[src/rtl/alu_op_issuer.sv]
`default_nettype none
// ============================================================================
// Module   : alu_op_issuer
// Brief    : Command front end for the 16-bit ALU result mux. It issues a
//            one-hot select, waits a settle time, then returns the captured
//            result and keeps it in an accumulator for chained commands.
// Revision : 1.0
// ============================================================================
module alu_op_issuer #(
    parameter int SETTLE_CYCLES = 1
) (
    input  logic        clk,
    input  logic        reset,
    input  logic        cmd_valid,
    output logic        cmd_ready,
    input  logic [3:0]  cmd_op,
    input  logic        cmd_use_acc,
    input  logic [15:0] cmd_a,
    input  logic [15:0] cmd_b,
    output logic [11:0] alu_sel,
    output logic [15:0] alu_a,
    output logic [15:0] alu_b,
    input  logic [15:0] alu_res,
    output logic        resp_valid,
    input  logic        resp_ready,
    output logic [15:0] resp_data,
    output logic        resp_err
);

    typedef enum logic [1:0] {
        IDLE = 2'd0,
        BUSY = 2'd1,
        RESP = 2'd2
    } state_t;

    localparam logic [3:0] SETTLE_LOAD = 4'(SETTLE_CYCLES - 1);
    localparam int         CLEAR_BIT   = 11;

    state_t      state;
    logic [3:0]  count;
    logic [15:0] acc;
    logic        op_legal;

    assign cmd_ready = (state == IDLE);
    assign op_legal  = (cmd_op < 4'd12);

    always_ff @(posedge clk or posedge reset) begin
        if (reset) begin
            state      <= IDLE;
            count      <= '0;
            acc        <= '0;
            alu_sel    <= '0;
            alu_a      <= '0;
            alu_b      <= '0;
            resp_valid <= 1'b0;
            resp_data  <= '0;
            resp_err   <= 1'b0;
        end else begin
            case (state)
                IDLE: begin
                    if (cmd_valid) begin
                        if (op_legal) begin
                            alu_sel <= 12'd1 << cmd_op;
                            alu_a   <= cmd_use_acc ? acc : cmd_a;
                            alu_b   <= cmd_b;
                            count   <= SETTLE_LOAD;
                            state   <= BUSY;
                        end else begin
                            // Illegal opcodes never touch the ALU or the accumulator.
                            resp_valid <= 1'b1;
                            resp_err   <= 1'b1;
                            resp_data  <= '0;
                            state      <= RESP;
                        end
                    end
                end
                BUSY: begin
                    if (count == 4'd0) begin
                        // CLEAR zeroes the result regardless of what the mux returns.
                        if (alu_sel[CLEAR_BIT]) begin
                            resp_data <= '0;
                            acc       <= '0;
                        end else begin
                            resp_data <= alu_res;
                            acc       <= alu_res;
                        end
                        resp_err   <= 1'b0;
                        resp_valid <= 1'b1;
                        alu_sel    <= '0;
                        state      <= RESP;
                    end else begin
                        count <= count - 4'd1;
                    end
                end
                RESP: begin
                    if (resp_ready) begin
                        resp_valid <= 1'b0;
                        state      <= IDLE;
                    end
                end
                default: begin
                    alu_sel    <= '0;
                    resp_valid <= 1'b0;
                    state      <= IDLE;
                end
            endcase
        end
    end

endmodule
`default_nettype wire

[config.mk]
export PLATFORM = ihp-sg13g2
export DESIGN_NAME = alu_op_issuer
export DESIGN_NICKNAME = d
export VERILOG_FILES = /design/src/rtl/alu_op_issuer.sv
export SDC_FILE = /design/constraint.sdc
export NUM_CORES = 1
export LEC_CHECK = 0
export ABC_AREA = 1
export BUFFER_PORTS_ARGS = -buffer_cell sg13g2_buf_1
export CAP_MARGIN = 20
export CORE_MARGIN = 20
export CORE_UTILIZATION = 56
export DETAILED_ROUTE_END_ITERATION = 12
export GPL_TIMING_DRIVEN = 0
export PLACE_DENSITY_LB_ADDON = 0.08
export SYNTH_ARGS = -nofsm -noshare
export SYNTH_HDL_FRONTEND = slang
export SYNTH_SLANG_ARGS = --single-unit
[constraint.sdc]
create_clock -name clk -period 3.45 [get_ports clk]
set_input_delay 0.1725 -clock clk [delete_from_list [all_inputs] [get_ports clk]]
set_output_delay 0.1725 -clock clk [all_outputs]
set_load 0.05 [all_outputs]
==> summary by stage, run 1 <==
Clocking
Clock latency on the worst-skew pair, taken at its later pin, is approximately 0.34 ns. The number of sinks handled by clock tree synthesis is 84. No sink is reached through more buffers than the 2 on the longest clock path. The H-tree depth is 4. The root buffer cell chosen for the clock tree is buf_4. The number of buffers created by CTS is 17. After clock tree synthesis, the clock-pin slew on the worst setup and hold paths is 0.04 ns.

TritonCTS built the clock tree. The number of cells upsized or downsized after cts is 0.

Critical path
The top cell family by delay on the critical path is buffers and inverters. The worst setup path is launched from a register. The number of buffers and inverters on the critical path is 4. The setup check on the worst reg-to-reg path leaves a slack of 1.97 ns.

The start of the worst register-to-register path is count[0]. The signal on the critical path passes through nor2_2 -> nand3_1 -> nand2_2 -> nand3_1 -> buf_4 -> buf_1 -> buf_8 -> buf_1 -> o21ai_1. The cell at the slowest stage of the critical path is dfrbpq_1. The critical path arrival is 1.68 ns.

The type of element capturing the critical path is a register. The required time of the worst setup path is 3.65 ns. The critical path starts at count[0].

The critical path class is reg2reg. In this run the critical register-to-register path is captured at resp_data[6]. The peak fanout along the critical path is 8.

The worst reg2reg path depth is 9. The largest single stage delay on the critical path is between 0.2 and 0.25 ns.

Status
The checks that failed: max-fanout violations. The run finished, with violations left.

Synth
Summed over all instances, the cell type with the most area after synthesis is dfrbpq_1. Dividing the synthesized area by the synthesized cell count gives 18.7 sq um. The synthesized netlist cell count is about 360. The number of nets in the synthesized netlist is 414. The library cell with the highest instance count after synthesis is dfrbpq_1. The sequential area share after synthesis is 61.8%. The post-synthesis sequential element count is 84.

Yosys attributes the largest share of cell area to dfrbpq_1 (62%), o21ai_1 (7.6%), nand2_1 (6.6%). In this run the biggest area consumer among cell types represents 61.8% of the synthesized area. The count of yosys warnings during synthesis is 1. The mapped netlist covers 0.00666 sq mm.

The synthesized netlist contains 24 unique library cells. The flip-flop cell with the highest count after synthesis is dfrbpq_1. After synthesis, the most frequently instantiated cells are dfrbpq_1 (84), nand2_1 (61), o21ai_1 (56).

STA
The number of hold violations in the final report came to 0. At the pin with the least slew margin, the transition time is between 0.2 and 0.25 ns. The number of setup violations in the final report is 0. The smallest clock period supported by the final layout is computed as 1.48 ns.

The worst setup slack after layout is 1.97 ns. The maximum clock frequency is 677 MHz. The summed negative setup slack over all endpoints is 0 ns. In this run the tightest slew margin relative to its limit is 90.3%. The max-slew violation count is 0. Setup repair after global routing left no endpoint under its margin. The clock arrives with roughly 0.012 ns of skew.

The number of max-fanout violations in the final report is 1. On the final layout, the worst hold slack is 0.0242 ns. Of the available clock period, the critical path in the final layout requires 42.8%.

Power
The largest vdd supply drop is 5.60 mV. The clock network is responsible for approximately 15% of the overall power. The internal power summed over all cells is around 2.7 mW. For this design the ratio of total power to cell area is 486 mW/mm^2. The net switching share of the total power is 33.9%. The static leakage is 241 nW. The portion of total power attributed to sequential cells is 49.5%. Total power for the finished layout comes to 4.10 mW. Summed over all nets, the switching power comes to ~1.4 mW. The share of total power dissipated in combinational logic is 35.5%.

Placed design
After legalization and detailed placement, the total HPWL measured 11100 um. Buffers placed on the I/O ports in this run total around 120. The worst-case setup slack after placement is ~2.0 ns. Routability-driven placement finished with a final weighted congestion of 0.533.

Die
The die height is approximately 150 um. The die covers between 0.02 and 0.025 sq mm. The starting density of the core is 58.0%. The number of well taps is 0. The placement row count is 28. 120 I/O pins were placed. The horizontal die dimension is 149 um.

The area of the core is 0.0115 sq mm.

Global route
The pin count of the biggest net entering global routing is 17. Across every metal layer, demand over resource in global routing totals 8.86%. The number of antenna violations at the first check in global routing is 0. The number of global-route vias before repair is 3306. After global routing the overflow that remains totals 0. The first global-routing pass estimated 21600 um of wire.

Hold path
The startpoint identified for the worst hold timing path is alu_res[1]. The number of cells on the worst hold path is 3. For hold timing, the worst endpoint is acc[1]. The worst hold path class is in2reg.

Routing
The post-route antenna net violation count is 0. The number of remaining DRC errors is 0. The detail-routed net length per standard cell is roughly 27 um. The number of search-and-repair iterations in the first detailed-routing pass is 6. Wires add up to 14600 um. The initial DRC count is 119. The routed layout has a little over 3000 vias.

The detailed-route vias per instance is 5.60.

Job
Across the run, the number of max-cap violations was 0.

Layout
The fraction of final layout cells sized beyond drive strength 1 is 5.81%. The final net count is ~600. The number of antenna repair diodes is 0.

Relative to the synthesized area, the layout overhead comes to 26.6%.
==> tightest hold or removal path, stage by stage <==
cell and delay, ns:
buf_1 0.05, nand3_1 0.05, o21ai_1 0.04
==> layer usage <==
| metal | routed length (um) | GRT usage (%) |
|---|---|---|
| Metal3 | 6600 | 14.6 |
| Metal5 | 0 | 0 |
| Metal2 | 7730 | 21.6 |
| Metal4 | 297 | 0 |
==> area by class of cell <==
cell class / count / area (sq um)
plain buffers: 22 / 258
clock buffers: 17 / 392
clock inverters: 12 / 65.3
fillers: 536 / 3050
inverters: 26 / 142
multi-input cells: 225 / 2140
flip-flops and latches: 84 / 4120
repair buffers: 165 / 1320
==> state kept, by name, indices dropped and copies added, names as in the netlist <==
signal / flops
alu_b: 16
resp_data: 16
state: 2
resp_err: 1
alu_sel: 12
acc: 16
resp_valid: 1
count: 4
alu_a: 16
==> how the worst max path moves through the flow <==
stage	endpoint	slack, ns	cells after the start
5_1_grt	resp_data[4]	1.82	9
6_report	resp_data[6]	1.97	9
3_5_place_dp	resp_err	1.99	9
2_1_floorplan	acc[0]	1.61	1
3_3_place_gp	resp_data[2]	1.09	2
4_1_cts	resp_err	1.96	9
==> metrics by stage <==
stage | instance area, sq um | util, % | instances
floorplan | 6660 | - | 357
global placement | 7520 | 65.5 | 475
detailed placement | 7760 | 67.6 | 509
CTS | 8220 | 71.6 | 538
global route | 8430 | 73.4 | 551
finish | 8430 | 73.4 | 551
==> power by group through the flow <==
stage                     Sequential, mW  Clock (mW)  Combinational (mW)
after global placement              2.03           0                1.38
after detailed placement            2.04           0                1.44
after floorplan                     2.52           0               0.574
after CTS                           2.03       0.621                1.46
after global routing                2.06       0.665                1.58
final                               2.03       0.616                1.46
==> layout by cell type, fill, tap and decap left out <==
master | Yosys | routed
nand2_1 | 61 | 61
nor3_1 | 1 | 1
o21ai_1 | 56 | 56
nor2_2 | 3 | 3
or2_1 | 1 | 1
nor2_1 | 19 | 19
dlygate4sd3_1 | 0 | 13
buf_2 | 2 | 2
dfrbpq_1 | 84 | 84
nand3b_1 | 1 | 1
nor2b_2 | 1 | 1
buf_8 | 4 | 20
buf_4 | 4 | 5
xor2_1 | 1 | 1
nand4_1 | 9 | 9
nand2b_1 | 1 | 1
mux2_1 | 16 | 16
nand2_2 | 1 | 1
inv_1 | 26 | 38
nand3_1 | 33 | 33
a21oi_1 | 2 | 2
nor2b_1 | 1 | 1
buf_1 | 12 | 164
a21o_1 | 17 | 17
xnor2_1 | 1 | 1
==> timing repair <==
action                    in CTS  in global routing
hold endpoints to repair       0                 13
setup buffers                  0                  0
hold buffers                   0                 13
==> kinds of logic (layout without fill, tap and decap cells) <==
group,after synthesis,count (layout),share of synthesized area (%)
flops,84,84,61.8
xor+xnor,2,2,0.436
simple gates,132,132,16.3
buf+inv,48,242,5.99
compound gates,75,75,11.1
mux,16,16,4.36
Power figures use the tool's default switching activity.
==> inputs of run 2 (changes only) <==
--- a/config.mk
+++ b/config.mk
@@ -9,7 +9,7 @@
 export BUFFER_PORTS_ARGS = -buffer_cell sg13g2_buf_1
 export CAP_MARGIN = 20
 export CORE_MARGIN = 20
-export CORE_UTILIZATION = 56
+export CORE_UTILIZATION = 52
 export DETAILED_ROUTE_END_ITERATION = 12
 export GPL_TIMING_DRIVEN = 0
 export PLACE_DENSITY_LB_ADDON = 0.08
==> constraint.sdc (replaced) <==
create_clock -name clk -period 1.51 [get_ports clk]
set_input_delay 0.0755 -clock clk [delete_from_list [all_inputs] [get_ports clk]]
set_output_delay 0.0755 -clock clk [all_outputs]
set_load 0.05 [all_outputs]
==> run 2 against run 1 <==
Net effect:
- the flow still finishes with violations (max-fanout violations)
- global-route usage is 0.25 points lower
- utilization is 1.4 points lower
- clock power is 130% higher
- via count is 2.9% higher
- cell area is 5.6% higher
- highest routed layer unchanged
==> summary by stage, run 2 (synthesized netlist as in run 1, its figures left out) <==
Status
The run finished, with violations left. The checks that failed: max-fanout violations.

Clocking
The clock root buffer is buf_4. The number of sinks handled by clock tree synthesis was 84 (unchanged). The clock slew seen by the registers of the worst setup and hold paths was 0.03 ns (about the same). The H-tree depth came to 4 (unchanged).

The clock latency reported for the late side of the worst-skew pair is 0.33 ns (about the same). The CTS tree is built. The number of buffers on the longest clock path came to 2 (unchanged).

The number of buffers created by CTS was 17 (unchanged).

Die
The die outline area is 0.0235 sq mm (+5.6%). The placement row count is 29 (+3.6%). The die height is 153 um (+2.8%). The number of well taps came to 0 (unchanged). The starting density of the core is 53.9% (-4.1 points). The horizontal die dimension was 153 um (+2.8%).

The I/O pin count is 120 (unchanged). The area of the core is 0.0124 sq mm (+7.7%).

STA
The time the final worst path needs with I/O delays and setup is 1.40 ns (-0.0826 ns). The max-slew violation count is 0 (unchanged). Setup repair after global routing left no endpoint under its margin. The number of setup violations in the final report is 0 (unchanged). The minimum hold slack was 0.00810 ns (-0.0161 ns).

The share of the clock period used by the worst path after layout is 92.4% (+50 points). The number of hold violations in the final report is 0 (unchanged). The tightest slew margin relative to the limit is 90.4% (+0.094 points). The summed negative setup slack over all endpoints was 0 ns (unchanged). The clock skew is 0.00542 ns (-0.00670 ns). The maximum clock frequency is 717 MHz (+5.9%).

The number of max-fanout violations in the final report is 1 (unchanged). The slew at the pin closest to its max-slew limit came to 0.242 ns (-0.00236 ns).

Critical path
The internal reg-to-reg setup slack came to 0.11 ns (-1.86 ns). The worst reg2reg path depth is 9 (unchanged). The endpoint identified for the worst register-to-register timing path is resp_err.

The critical path is of the reg2reg type. The start of the worst register-to-register path is count[0]. The required time of the worst setup path was 1.70 ns (-1.95 ns). The critical path arrival is 1.59 ns (-0.09 ns). The nature of the critical path startpoint is a register. The type of element capturing the critical path is a register. The peak fanout along the critical path was 8 (unchanged).

Global route
The pin count of the biggest net entering global routing was 17 (unchanged). The wire length of the first global-routing pass is 22700 um (+4.9%). The number of antenna violations at the first check in global routing was 0 (unchanged). The overflow left after global routing is 0 (unchanged). The combined global-route utilization of all metal layers is 8.61% (-0.25 points). The number of global-route vias before repair came to 3427 (+3.7%).

Layout
The most frequent standard cell in the layout excluding fill and tap cells is buf_1. The fill cell instance count of the final layout is 550 (+2.6%). In the layout the commonest cells are buf_1 (165), dfrbpq_1 (84), nand2_1 (61). The number of antenna repair diodes is 0 (unchanged). The final net count is 628 (+5.0%). The fraction of final layout cells sized beyond drive strength 1 is 5.85% (+0.044 points). Compared with the post-synthesis result, the final layout area differs by 33.8%.

Hold path
The endpoint with the worst hold slack is alu_sel[6]. The number of cells on the worst hold path is 3 (unchanged). The critical hold path startpoint is cmd_op[1].

The min-delay analysis places its worst path in the category in2reg.

Power
The power density normalized to cell area is 1050 mW/mm^2 (+120%). The static leakage came to 280 nW (+16%). The largest vdd supply drop is 15.3 mV (+170%).

Placed design
The last weighted congestion value of the routability-driven placer is 0.529 (-0.88%). The detailed placement HPWL is 11000 um (-0.73%). The count of input and output buffers came to 118 (unchanged).

Job
The number of max-cap violations is 0 (unchanged).

Routing
The number of remaining DRC errors was 0 (unchanged). The via total after detailed routing was 3171 (+2.9%). The detail-routed net length per standard cell is 25.0 um (-6.0%). The detailed-route vias per instance is 5.46 (-2.5%). The number of search-and-repair iterations in the first detailed-routing pass came to 4 (-2).

The total detailed-routing wirelength is 14500 um (-0.87%). The post-route antenna net violation count is 0 (unchanged). The initial DRC count is 152 (+28%).
-- run 2: cell types whose count changed in the layout (fill, tap and decap cells not counted) --
cell           delta
buf_1             +1
buf_2             +1
inv_2             +1
dlygate4sd3_1    +28
inv_1             -1
-- run 2: layer usage --
layer	global-route usage (%)	routed length, um
Metal2	21.5	7430
Metal3	13.9	6730
Metal4	0	339
Metal5	0	0
-- run 2: area by class of cell --
class                   instances  area (sq um)  area share, %
flip-flops and latches         84          4120           46.2
multi-input cells             225          2140           24.1
repair buffers                195          1790           20.1
clock buffers                  17           392           4.40
plain buffers                  22           258           2.89
inverters                      26           143           1.61
clock inverters                12          65.3          0.733
-- run 2: how the worst max path moves through the flow --
stage	startpoint	end	slack (ns)	cells past startpoint
6_report	count[0]	resp_err	0.11	9
5_1_grt	count[0]	resp_data[5]	0.003	9
4_1_cts	count[0]	resp_err	0.04	9
3_5_place_dp	count[0]	resp_err	0.07	9
3_3_place_gp	reset	resp_data[2]	0.15	2
2_1_floorplan	state[1]	alu_sel[10]	0.39	8
-- run 2: repair_timing --
item | 4_1_cts | 5_1_grt
setup buffers | 0 | 1
resized for setup | 0 | 1
endpoints found under the setup margin | 0 | 13
endpoints found under the hold margin | 57 | 0
hold buffers | 41 | 0
-- run 2: power by group --
part	internal (mW)	switching, mW
clock network	0.822	0.570
registers	4.35	0.267
logic	1.06	2.28
-- run 2: critical path: stages, from the launching register on --
cell      delay [ns]
dfrbpq_1        0.21
nor2_2          0.10
nand3_1         0.14
nand2_2         0.11
nand3_1         0.09
buf_4           0.10
buf_2           0.13
buf_8           0.10
buf_1           0.15
o21ai_1         0.12
-- run 2: metrics by stage --
| stage | power [mW] | std cells | worst slack (ns) | utilization (%) | instance area, sq um |
|---|---|---|---|---|---|
| after floorplan | 7.05 | 357 | 0.394 | - | 6660 |
| after global placement | 7.79 | 475 | 0.152 | 60.8 | 7520 |
| after detailed placement | 7.94 | 510 | 0.0659 | 62.8 | 7770 |
| after CTS | 9.41 | 580 | 0.0447 | 72.0 | 8900 |
| after global routing | 9.83 | 581 | 0.00253 | 72.0 | 8910 |
| final | 9.36 | 581 | 0.115 | 72.0 | 8910 |
